`src/rtl/opb_arb_pkg.sv`:
```
// Shared types and helpers for the OPB round-robin arbiter.
// Holds the arbiter state encoding, the grant idle limit and the rotating pick function.
package opb_arb_pkg;

  typedef enum logic [1:0] {
    IDLE,
    GRANTED,
    BUSY
  } arb_state_e;

  localparam int MAX_MASTERS      = 4;
  localparam int PTR_W            = 2;
  localparam int GRANT_IDLE_LIMIT = 8;

  // One-hot pick of the first requester at or after ptr, wrapping modulo n.
  function automatic logic [MAX_MASTERS-1:0] rr_pick(
    input logic [MAX_MASTERS-1:0] req,
    input logic [PTR_W-1:0]       ptr,
    input int                     n
  );
    logic [MAX_MASTERS-1:0] pick;
    logic                   found;
    int                     idx;
    pick  = '0;
    found = 1'b0;
    for (int k = 0; k < MAX_MASTERS; k++) begin
      idx = (int'(ptr) + k) % n;
      if ((k < n) && !found && req[idx[PTR_W-1:0]]) begin
        pick[idx[PTR_W-1:0]] = 1'b1;
        found                = 1'b1;
      end
    end
    return pick;
  endfunction

endpackage

```
`src/rtl/opb_arb_tout_cnt.sv`:
```
// Bus timeout monitor: counts selected cycles with no slave response and
// emits a single-cycle pulse when the count reaches TOUT_CYCLES.
module opb_arb_tout_cnt #(
  parameter int TOUT_CYCLES = 16
) (
  input  logic clk,
  input  logic rst_n,
  input  logic sel,
  input  logic resp,
  input  logic tout_sup,
  output logic timeout
);

  localparam int CW = $clog2(TOUT_CYCLES + 1);

  logic [CW-1:0] cnt_q;
  logic [CW-1:0] cnt_inc;
  logic          counting;

  // A response in the same cycle the count would hit the limit suppresses the pulse.
  always_comb begin
    counting = sel && !resp && !tout_sup;
    cnt_inc  = (cnt_q == CW'(TOUT_CYCLES)) ? cnt_q : cnt_q + CW'(1);
    timeout  = rst_n && counting && (cnt_inc == CW'(TOUT_CYCLES));
  end

  always_ff @(posedge clk) begin
    if (!rst_n) begin
      cnt_q <= '0;
    end else if (!sel || resp || timeout) begin
      cnt_q <= '0;
    end else if (!tout_sup) begin
      cnt_q <= cnt_inc;
    end
  end

endmodule

```
`src/rtl/opb_rr_arbiter.sv`:
```
// Round-robin OPB arbiter: grants one master at a time, muxes its address,
// data and control onto the shared bus, and raises OPB_timeout on silent slaves.
module opb_rr_arbiter
  import opb_arb_pkg::*;
#(
  parameter int NUM_MASTERS  = 2,
  parameter int TOUT_CYCLES  = 16,
  parameter int C_OPB_AWIDTH = 32,
  parameter int C_OPB_DWIDTH = 32
) (
  input  logic                                     OPB_Clk,
  input  logic                                     OPB_Rst_n,
  input  logic [NUM_MASTERS-1:0]                   M_request,
  input  logic [NUM_MASTERS-1:0]                   M_busLock,
  input  logic [NUM_MASTERS-1:0]                   M_select,
  input  logic [NUM_MASTERS-1:0]                   M_RNW,
  input  logic [NUM_MASTERS-1:0]                   M_seqAddr,
  input  logic [0:NUM_MASTERS*C_OPB_AWIDTH-1]      M_ABus,
  input  logic [0:NUM_MASTERS*(C_OPB_DWIDTH/8)-1]  M_BE,
  input  logic [0:NUM_MASTERS*C_OPB_DWIDTH-1]      M_DBus,
  input  logic                                     Sl_xferAck,
  input  logic                                     Sl_retry,
  input  logic                                     Sl_toutSup,
  input  logic                                     Sl_errAck,
  output logic [NUM_MASTERS-1:0]                   OPB_MGrant,
  output logic                                     OPB_select,
  output logic                                     OPB_RNW,
  output logic                                     OPB_seqAddr,
  output logic [0:C_OPB_AWIDTH-1]                  OPB_ABus,
  output logic [0:(C_OPB_DWIDTH/8)-1]              OPB_BE,
  output logic [0:C_OPB_DWIDTH-1]                  OPB_DBus,
  output logic                                     OPB_xferAck,
  output logic                                     OPB_retry,
  output logic                                     OPB_errAck,
  output logic                                     OPB_timeout
);

  localparam int BEW = C_OPB_DWIDTH / 8;

  arb_state_e             state_q, state_d;
  logic [NUM_MASTERS-1:0] grant_q, grant_d;
  logic [PTR_W-1:0]       ptr_q, ptr_d, ptr_after;
  logic [3:0]             gidle_q, gidle_d;
  logic [MAX_MASTERS-1:0] req_ext, pick;
  logic                   own_req, own_lock, own_sel;
  logic                   slave_done, any_resp, tout_pulse, drop;

  always_ff @(posedge OPB_Clk) begin
    if (!OPB_Rst_n) begin
      state_q <= IDLE;
      grant_q <= '0;
      ptr_q   <= '0;
      gidle_q <= '0;
    end else begin
      state_q <= state_d;
      grant_q <= grant_d;
      ptr_q   <= ptr_d;
      gidle_q <= gidle_d;
    end
  end

  // Any release goes through IDLE, which leaves one dead cycle between owners.
  always_comb begin
    req_ext                  = '0;
    req_ext[NUM_MASTERS-1:0] = M_request;
    pick                     = rr_pick(req_ext, ptr_q, NUM_MASTERS);
    own_req                  = |(M_request & grant_q);
    own_lock                 = |(M_busLock & grant_q);
    own_sel                  = |(M_select & grant_q);
    slave_done               = own_sel && (Sl_xferAck || Sl_retry);
    ptr_after                = ptr_q;
    for (int i = 0; i < NUM_MASTERS; i++) begin
      if (grant_q[i]) begin
        ptr_after = PTR_W'((i + 1) % NUM_MASTERS);
      end
    end

    state_d = state_q;
    grant_d = grant_q;
    ptr_d   = ptr_q;
    gidle_d = '0;
    drop    = 1'b0;

    case (state_q)
      IDLE: begin
        if (|pick) begin
          grant_d = pick[NUM_MASTERS-1:0];
          state_d = GRANTED;
        end
      end
      GRANTED, BUSY: begin
        if (tout_pulse) begin
          drop = 1'b1;
        end else if (slave_done) begin
          if (own_lock) begin
            state_d = GRANTED;
          end else begin
            drop = 1'b1;
          end
        end else if (state_q == BUSY) begin
          if (!own_sel) begin
            drop = 1'b1;
          end
        end else if (own_sel) begin
          state_d = BUSY;
        end else if (!own_req && !own_lock) begin
          drop = 1'b1;
        end else if (gidle_q == 4'(GRANT_IDLE_LIMIT)) begin
          drop = 1'b1;
        end else begin
          gidle_d = gidle_q + 4'd1;
        end
      end
      default: begin
        state_d = IDLE;
        grant_d = '0;
      end
    endcase

    if (drop) begin
      state_d = IDLE;
      grant_d = '0;
      ptr_d   = ptr_after;
    end
  end

  // AND-OR mux keyed by the registered one-hot grant; all zero with no owner.
  always_comb begin
    OPB_select  = 1'b0;
    OPB_RNW     = 1'b0;
    OPB_seqAddr = 1'b0;
    OPB_ABus    = '0;
    OPB_BE      = '0;
    OPB_DBus    = '0;
    for (int i = 0; i < NUM_MASTERS; i++) begin
      if (grant_q[i]) begin
        OPB_select  = OPB_select  | M_select[i];
        OPB_RNW     = OPB_RNW     | M_RNW[i];
        OPB_seqAddr = OPB_seqAddr | M_seqAddr[i];
        OPB_ABus    = OPB_ABus    | M_ABus[i*C_OPB_AWIDTH +: C_OPB_AWIDTH];
        OPB_BE      = OPB_BE      | M_BE[i*BEW +: BEW];
        OPB_DBus    = OPB_DBus    | M_DBus[i*C_OPB_DWIDTH +: C_OPB_DWIDTH];
      end
    end
  end

  assign OPB_MGrant  = grant_q;
  assign OPB_xferAck = Sl_xferAck;
  assign OPB_retry   = Sl_retry;
  assign OPB_errAck  = Sl_errAck;
  assign any_resp    = Sl_xferAck || Sl_retry || Sl_errAck;
  assign OPB_timeout = tout_pulse;

  opb_arb_tout_cnt #(
    .TOUT_CYCLES(TOUT_CYCLES)
  ) u_tout_cnt (
    .clk     (OPB_Clk),
    .rst_n   (OPB_Rst_n),
    .sel     (OPB_select),
    .resp    (any_resp),
    .tout_sup(Sl_toutSup),
    .timeout (tout_pulse)
  );

endmodule

```
`config.mk`:
```
export PLATFORM = asap7
export DESIGN_NAME = opb_rr_arbiter
export DESIGN_NICKNAME = d
export VERILOG_FILES = /design/src/rtl/opb_arb_pkg.sv /design/src/rtl/opb_arb_tout_cnt.sv /design/src/rtl/opb_rr_arbiter.sv
export SDC_FILE = /design/constraint.sdc
export NUM_CORES = 1
export LEC_CHECK = 0
export ABC_AREA = 1
export BUFFER_PORTS_ARGS = -buffer_cell BUFx2_ASAP7_75t_R
export CAP_MARGIN = 15
export CORE_ASPECT_RATIO = 0.9
export CORE_MARGIN = 1.2
export CORE_UTILIZATION = 24
export CORNER = WC
export DETAILED_ROUTE_END_ITERATION = 7
export SLEW_MARGIN = 20
export SYNTH_ARGS = -nofsm -noshare
export SYNTH_HDL_FRONTEND = slang
export SYNTH_HIERARCHICAL = 1
export SYNTH_MINIMUM_KEEP_SIZE = 0
export SYNTH_SLANG_ARGS = --single-unit
```
`constraint.sdc`:
```
# times in ps, capacitances in fF
create_clock -name OPB_Clk -period 520 [get_ports OPB_Clk]
set_input_delay 104 -clock OPB_Clk [delete_from_list [all_inputs] [get_ports OPB_Clk]]
set_output_delay 104 -clock OPB_Clk [all_outputs]
set_load 2 [all_outputs]
```
# Yosys cells after proc, flatten, opt, wreduce, memory -nomap -nowiden
# Index checks and enable logic that the tools add are counted.
# word_totals
ff_bits	14
out_inout_bits	77
wordCells	111
# op_classes
add_sub_neg	3
eq_ne	10
reduce_logical	32
order_cmp	4
muxes	44
bitwise_logic	13
# ops
cell	n
$mux 32	4
$or 32x32->32	2
$mux 1	23
$mux 2	8
$mux 4	3
$reduce_or 2->1	6
$eq 5x5->1 const B	2
$logic_and 1x1->1	9
$ne 3x3->1 const B	3
$reduce_or 9->1	1
$or 4x4->4	2
$pmux 2 s2	2
$and 2x2->2	3
$logic_not 1->1	6
$add 5x1->5 const B	1
$mux 5	1
$reduce_and 5->1	1
$add 4x1->4 const B	1
$eq 4x4->1 const B	1
$logic_or 1x1->1	4
$ne 2x2->1 const B	2
$reduce_and 2->1	2
$reduce_or 4->1	1
$lt 1x3->1 const B	1
other kinds (14)	17

# Depth between registers and ports, before layout
# logic_depth
depth_word	11
ltp_mapped	12
depth_no_buf	12

# Modules after synthesis
# The synthesis kept the hierarchy.
# by_module_without_submodules
mod	instances	area_each_um2	seq_area_each_um2	cells_per_inst
opb_rr_arbiter	1	21.826	2.624	182
opb_arb_tout_cnt	1	5.628	1.458	47

# Worst setup path before layout
# OpenSTA, ideal clock, no wires.
# synth_path
path_kind	register to register
from	register grant_q[0] (netlist: OPB_MGrant[0])
to	register gidle_q[1]
arrival_time_ps	450.7
path_slack_ps	40.8
stages_incl_launch_ff	11
path_buffers	0
synth_period_minus_slack_ps	479.2
cell_sequence	DFFHQNx1 > NOR2x2 > NOR2x2 > INVx5 > NAND3x1 > NOR2x1 > AND4x2 > INVx1 > AND3x1 > AND3x2 > AND3x4
# synth_via
elab_chain_cells	8
# synth_lines
item	line	text
start: declaration	opb_rr_arbiter.sv:41	logic [NUM_MASTERS-1:0] grant_q, grant_d;
start signal: assignment	opb_rr_arbiter.sv:56	grant_q <= grant_d;
$mux 1 *	opb_rr_arbiter.sv:136	if (grant_q[i]) begin
$or 1x1->1	opb_rr_arbiter.sv:137	OPB_select = OPB_select | M_select[i];
$mux 1 *	opb_rr_arbiter.sv:136	
net OPB_select	opb_rr_arbiter.sv:26	output logic OPB_select,
$logic_and 1x1->1 * (2 in a row)	opb_arb_tout_cnt.sv:22	counting = sel && !resp && !tout_sup;
$logic_and 1x1->1 * (2 in a row)	opb_arb_tout_cnt.sv:24	timeout = rst_n && counting && (cnt_inc == CW'(TOUT_CYCLES));
net OPB_timeout	opb_rr_arbiter.sv:35	output logic OPB_timeout
$reduce_or 9->1 (no line) *	n/a	
end signal: assignment	opb_rr_arbiter.sv:58	gidle_q <= gidle_d;
end: declaration	opb_rr_arbiter.sv:43	logic [3:0] gidle_q, gidle_d;
# Mark *: on every way through the listed nets, which the timed path passes. The rest lies on a longest branch.
# A chain may end at the register's enable or synchronous reset.

# Final worst setup path
# layout_path
from	register u_tout_cnt.cnt_q[1]
to	output port OPB_timeout
# layout_via
elab_chain_cells	4
# layout_lines
item	line	text
start: declaration	opb_arb_tout_cnt.sv:16	logic [CW-1:0] cnt_q;
start signal: assignment	opb_arb_tout_cnt.sv:33	cnt_q <= cnt_inc;
$add 5x1->5 / $eq 5x5->1 (equally long branches)	opb_arb_tout_cnt.sv:23	cnt_inc = (cnt_q == CW'(TOUT_CYCLES)) ? cnt_q : cnt_q + CW'(1);
$mux 5 *	opb_arb_tout_cnt.sv:23	
$eq 5x5->1 *	opb_arb_tout_cnt.sv:24	
$logic_and 1x1->1 *	opb_arb_tout_cnt.sv:24	
end: declaration	opb_rr_arbiter.sv:35	
# Every way passes the cells marked *; elsewhere a longest branch is shown, timed or not.

==> tab_implementation.tex <==
\begin{tabular}{lr}
\hline
Metric & Value \\
\hline
\multicolumn{2}{l}{\textbf{Run status}} \\
Run status & completed \\
\multicolumn{2}{l}{\textbf{Pwr}} \\
Ratio of total power to cell area & around 5500 mW/mm\^{}2 \\
Leakage power figure & approximately 0.59 uW \\
Peak ir drop on the vdd network & around 1.8 mV \\
\multicolumn{2}{l}{\textbf{CTS}} \\
Count of clock tree sinks & 14 \\
Buffer type at the clock tree root & BUFx4\_ASAP7\_75t\_R \\
Num CTS Buffers & 3 \\
Number of buffers between clock root and the deepest sink & 2 \\
Maximum level of the CTS H-tree & 1 \\
CTS Hold Buffers Added & 0 \\
Clock slew at the register clock pins of the worst setup and hold paths & between 20 and 30 ps \\
Skew-Pair Late Insertion Delay & about 70 ps \\
Clock tree from TritonCTS & done \\
\multicolumn{2}{l}{\textbf{Worst setup path}} \\
Arrival time of data at the critical path endpoint & $\sim$400 ps \\
Crit start category & flip-flop \\
Category of the most critical setup path & reg2out \\
Critical Path Start & u\_tout\_cnt/cnt\_q[1] \\
Required @ worst endpoint & around 420 ps \\
Category of the worst setup path capture point & output pin \\
Worst Path Max Fanout & 5 \\
FF-to-FF Start & OPB\_MGrant[0] \\
\multicolumn{2}{l}{\textbf{Layout}} \\
Post-layout util & approximately 40\% \\
Antenna diodes & 0 \\
Fraction of final layout cells sized beyond drive strength 1 & 61.4\% \\
Area overhead of the layout relative to synthesis & 67.0\% \\
Net count of the finished layout & between 600 and 700 \\
\multicolumn{2}{l}{\textbf{Floorplan}} \\
Ports placed on the boundary & 229 \\
Full die area & around 170 sq um \\
Effective utilization at floorplan & between 20\% and 30\% \\
Number of rows in the core area & 37 \\
Die Wd & 13.7 um \\
Area of the core region & $\sim$110 sq um \\
Chip Height & $\sim$13 um \\
\multicolumn{2}{l}{\textbf{Hold path}} \\
Start point of the worst hold path & OPB\_Rst\_n \\
Worst min-delay path category & in2reg \\
\multicolumn{2}{l}{\textbf{Synthesis}} \\
Share of the yosys chip area belonging to registers & $\sim$15\% \\
Flip-flop and latch count after synthesis & 14 \\
Average cell area after synthesis & around 0.12 sq um \\
Synthesized-area fraction occupied by ao, oa, aoi and oai cells & roughly 49\% \\
Area share of the largest cell type after synthesis & between 30\% and 40\% \\
Number of distinct library cell variants in the gate-level netlist after synthesis & 30 \\
Cell Area, Synth & around 27 sq um \\
Top cells by count, synth & 70 x AO22x1\_ASAP7\_75t\_R, 23 x INVx1\_ASAP7\_75t\_R, 18 x BUFx2\_ASAP7\_75t\_R \\
Most frequent cell after synthesis & AO22x1\_ASAP7\_75t\_R \\
Cells after Synth & 229 \\
Top cells by area in the synthesized netlist & AO22x1\_ASAP7\_75t\_R 33\%, DFFHQNx1\_ASAP7\_75t\_R 15\%, OAI21x1\_ASAP7\_75t\_R 5.5\% \\
Synthesis Warnings & 33 \\
Post-synthesis xor/xnor area fraction & 2.39\% \\
Net Count, Synth & 381 \\
Adder and majority cell fraction of the synthesized area & 0\% \\
Share of async-settable or async-resettable flops after synthesis & 0\% \\
Main combinational cell family by area after synthesis & compound AO/OA/AOI/OAI gates \\
Biggest area consumer among synthesized cells & AO22x1\_ASAP7\_75t\_R \\
Share of synthesized cell area in and, or, nand and nor gates & between 20\% and 30\% \\
Main flop type after synthesis & DFFHQNx1\_ASAP7\_75t\_R \\
\multicolumn{2}{l}{\textbf{Global route}} \\
Total track usage & between 7 and 8\% \\
Remaining global-route overflow & 0 \\
Wire length of the first global-routing pass & approximately 1600 um \\
Number of global-route vias before repair & 3107 \\
Maximum number of pins on one net before global-route repair & 76 \\
\multicolumn{2}{l}{\textbf{Timing}} \\
Max transition margin & 54.5\% \\
Accumulated negative setup slack & 0 ps \\
Max Fclk & just under 2000 MHz \\
Final period utilization & roughly 97\% \\
Worst-Margin Slew & roughly 150 ps \\
Total of endpoints with negative setup slack in the final report & 0 \\
Clock tree skew after final layout & 2.97 ps \\
RSZ-0062 raised after global routing & false \\
Number of slew-limit violations in the final report & 0 \\
Final Hold Fails & 0 \\
Time the final worst path needs with I/O delays and setup & just over 500 ps \\
\multicolumn{2}{l}{\textbf{Route}} \\
Count of vias placed by the detailed router & about 3300 \\
Average wire per cell in the routed design & 2.13 um \\
Via density per instance & approximately 6.3 \\
Detail Route Antenna Nets & 0 \\
Drt initial violations & 5 \\
Final wirelength & 1120 um \\
Drt drc & 0 \\
Initial DRT Pass Iterations & 3 \\
\multicolumn{2}{l}{\textbf{Placed design}} \\
Final estimated routing congestion in global placement & between 0.5 and 0.6 \\
Post-DP HPWL & just under 1000 um \\
Port-buffer cells & between 200 and 250 \\
\multicolumn{2}{l}{\textbf{Job}} \\
Number of maximum-capacitance constraint violations & 0 \\
\hline
\end{tabular}
==> per-layer routing <==
metal	part of all wire, %	routed length, um	GRT usage (%)	vias up
M7	0	0	0	-
M6	0	0	0	0
M5	8.5	95	3.79	0
M4	15	172	3.33	123
M3	44	491	14.4	293
M2	32	364	14.1	1616
M1	-	-	-	1286
==> cell usage in the layout (no fill, tap or decap), types with 2 or more instances in the layout <==
cell	Yosys	layout
AND2x2_ASAP7_75t_R	5	5
AND3x1_ASAP7_75t_R	2	2
AND3x2_ASAP7_75t_R	3	3
AND3x4_ASAP7_75t_R	2	2
AO21x1_ASAP7_75t_R	4	4
AO22x1_ASAP7_75t_R	70	70
AOI21x1_ASAP7_75t_R	11	11
AOI22x1_ASAP7_75t_R	2	2
BUFx2_ASAP7_75t_R	18	237
BUFx3_ASAP7_75t_R	0	2
BUFx4_ASAP7_75t_R	0	3
BUFx6f_ASAP7_75t_R	0	2
DFFHQNx1_ASAP7_75t_R	14	14
INVx1_ASAP7_75t_R	23	23
INVx2_ASAP7_75t_R	4	3
INVx5_ASAP7_75t_R	2	2
NAND2x1_ASAP7_75t_R	11	11
NAND2x2_ASAP7_75t_R	2	2
NAND3x1_ASAP7_75t_R	4	4
NOR2x1_ASAP7_75t_R	15	15
NOR2x2_ASAP7_75t_R	6	6
OA211x2_ASAP7_75t_R	2	2
OA21x2_ASAP7_75t_R	4	4
OAI21x1_ASAP7_75t_R	13	13
OAI22x1_ASAP7_75t_R	2	2
XOR2x2_ASAP7_75t_R	2	2
==> cell families after synthesis <==
group	after synthesis
buf+inv	49
simple gates	54
compound gates	108
flops	14
xor+xnor	4
==> path summary, 6_finish.rpt <==
path | endpoint | slack, ps | depth (start not counted)
setup / recovery | OPB_timeout | 15 | 5
setup reg to reg | gidle_q[1] | 57 | 10
hold reg to reg | gidle_q[0] | 104 | 1
hold / removal | OPB_MGrant[1] | 81 | 2
==> metrics by stage <==
stage / cell area [sq um] / hold WS (ps) / cells / power [uW] / setup slack (ps)
final: 45.8 / 81.2 / 527 / 251 / 15.5
after global routing: 45.8 / 81.5 / 527 / 262 / 2.51
after detailed placement: 45.1 / 103 / 518 / 235 / 18.9
after global placement: 45.1 / 104 / 518 / 235 / 20.1
after floorplan: 27.5 / 99.0 / 229 / 169 / 40.8
after CTS: 45.7 / 80.3 / 525 / 253 / 7.95
==> worst max-delay path: stages (launching register included) <==
cell and delay (ps):
DFFHQNx1_ASAP7_75t_R 112, NOR2x2_ASAP7_75t_R 38, NAND3x1_ASAP7_75t_R 25, XOR2x2_ASAP7_75t_R 57, AND4x2_ASAP7_75t_R 63, BUFx3_ASAP7_75t_R 35
==> power breakdown <==
| part | total [uW] | switching, uW | internal [uW] | leakage, uW |
|---|---|---|---|---|
| clock network | 15.8 | 7.68 | 8.13 | 0.00495 |
| registers | 35.3 | 4.00 | 31.2 | 0.0359 |
| logic | 200 | 106 | 93.5 | 0.548 |
==> what timing repair did <==
action                     CTS  global route
pin swaps                    4             3
resized for setup            0             2
gates cloned                 0             0
setup buffers                5             2
setup endpoints to repair    3            17
==> sequential cells by signal, indices dropped and copies added, names as in the netlist <==
name              cells
u_tout_cnt/cnt_q      5
ptr_q                 1
OPB_MGrant            2
gidle_q               4
state_q               2
==> cell type report <==
class | instances | area, sq um
multi-input cells | 166 | 20.1
well taps | 74 | 2.16
repair buffers | 241 | 17.7
fillers | 566 | 65.8
inverters | 29 | 1.46
clock buffers | 3 | 0.306
flip-flops and latches | 14 | 4.08
(Power assumes the default switching activity.)
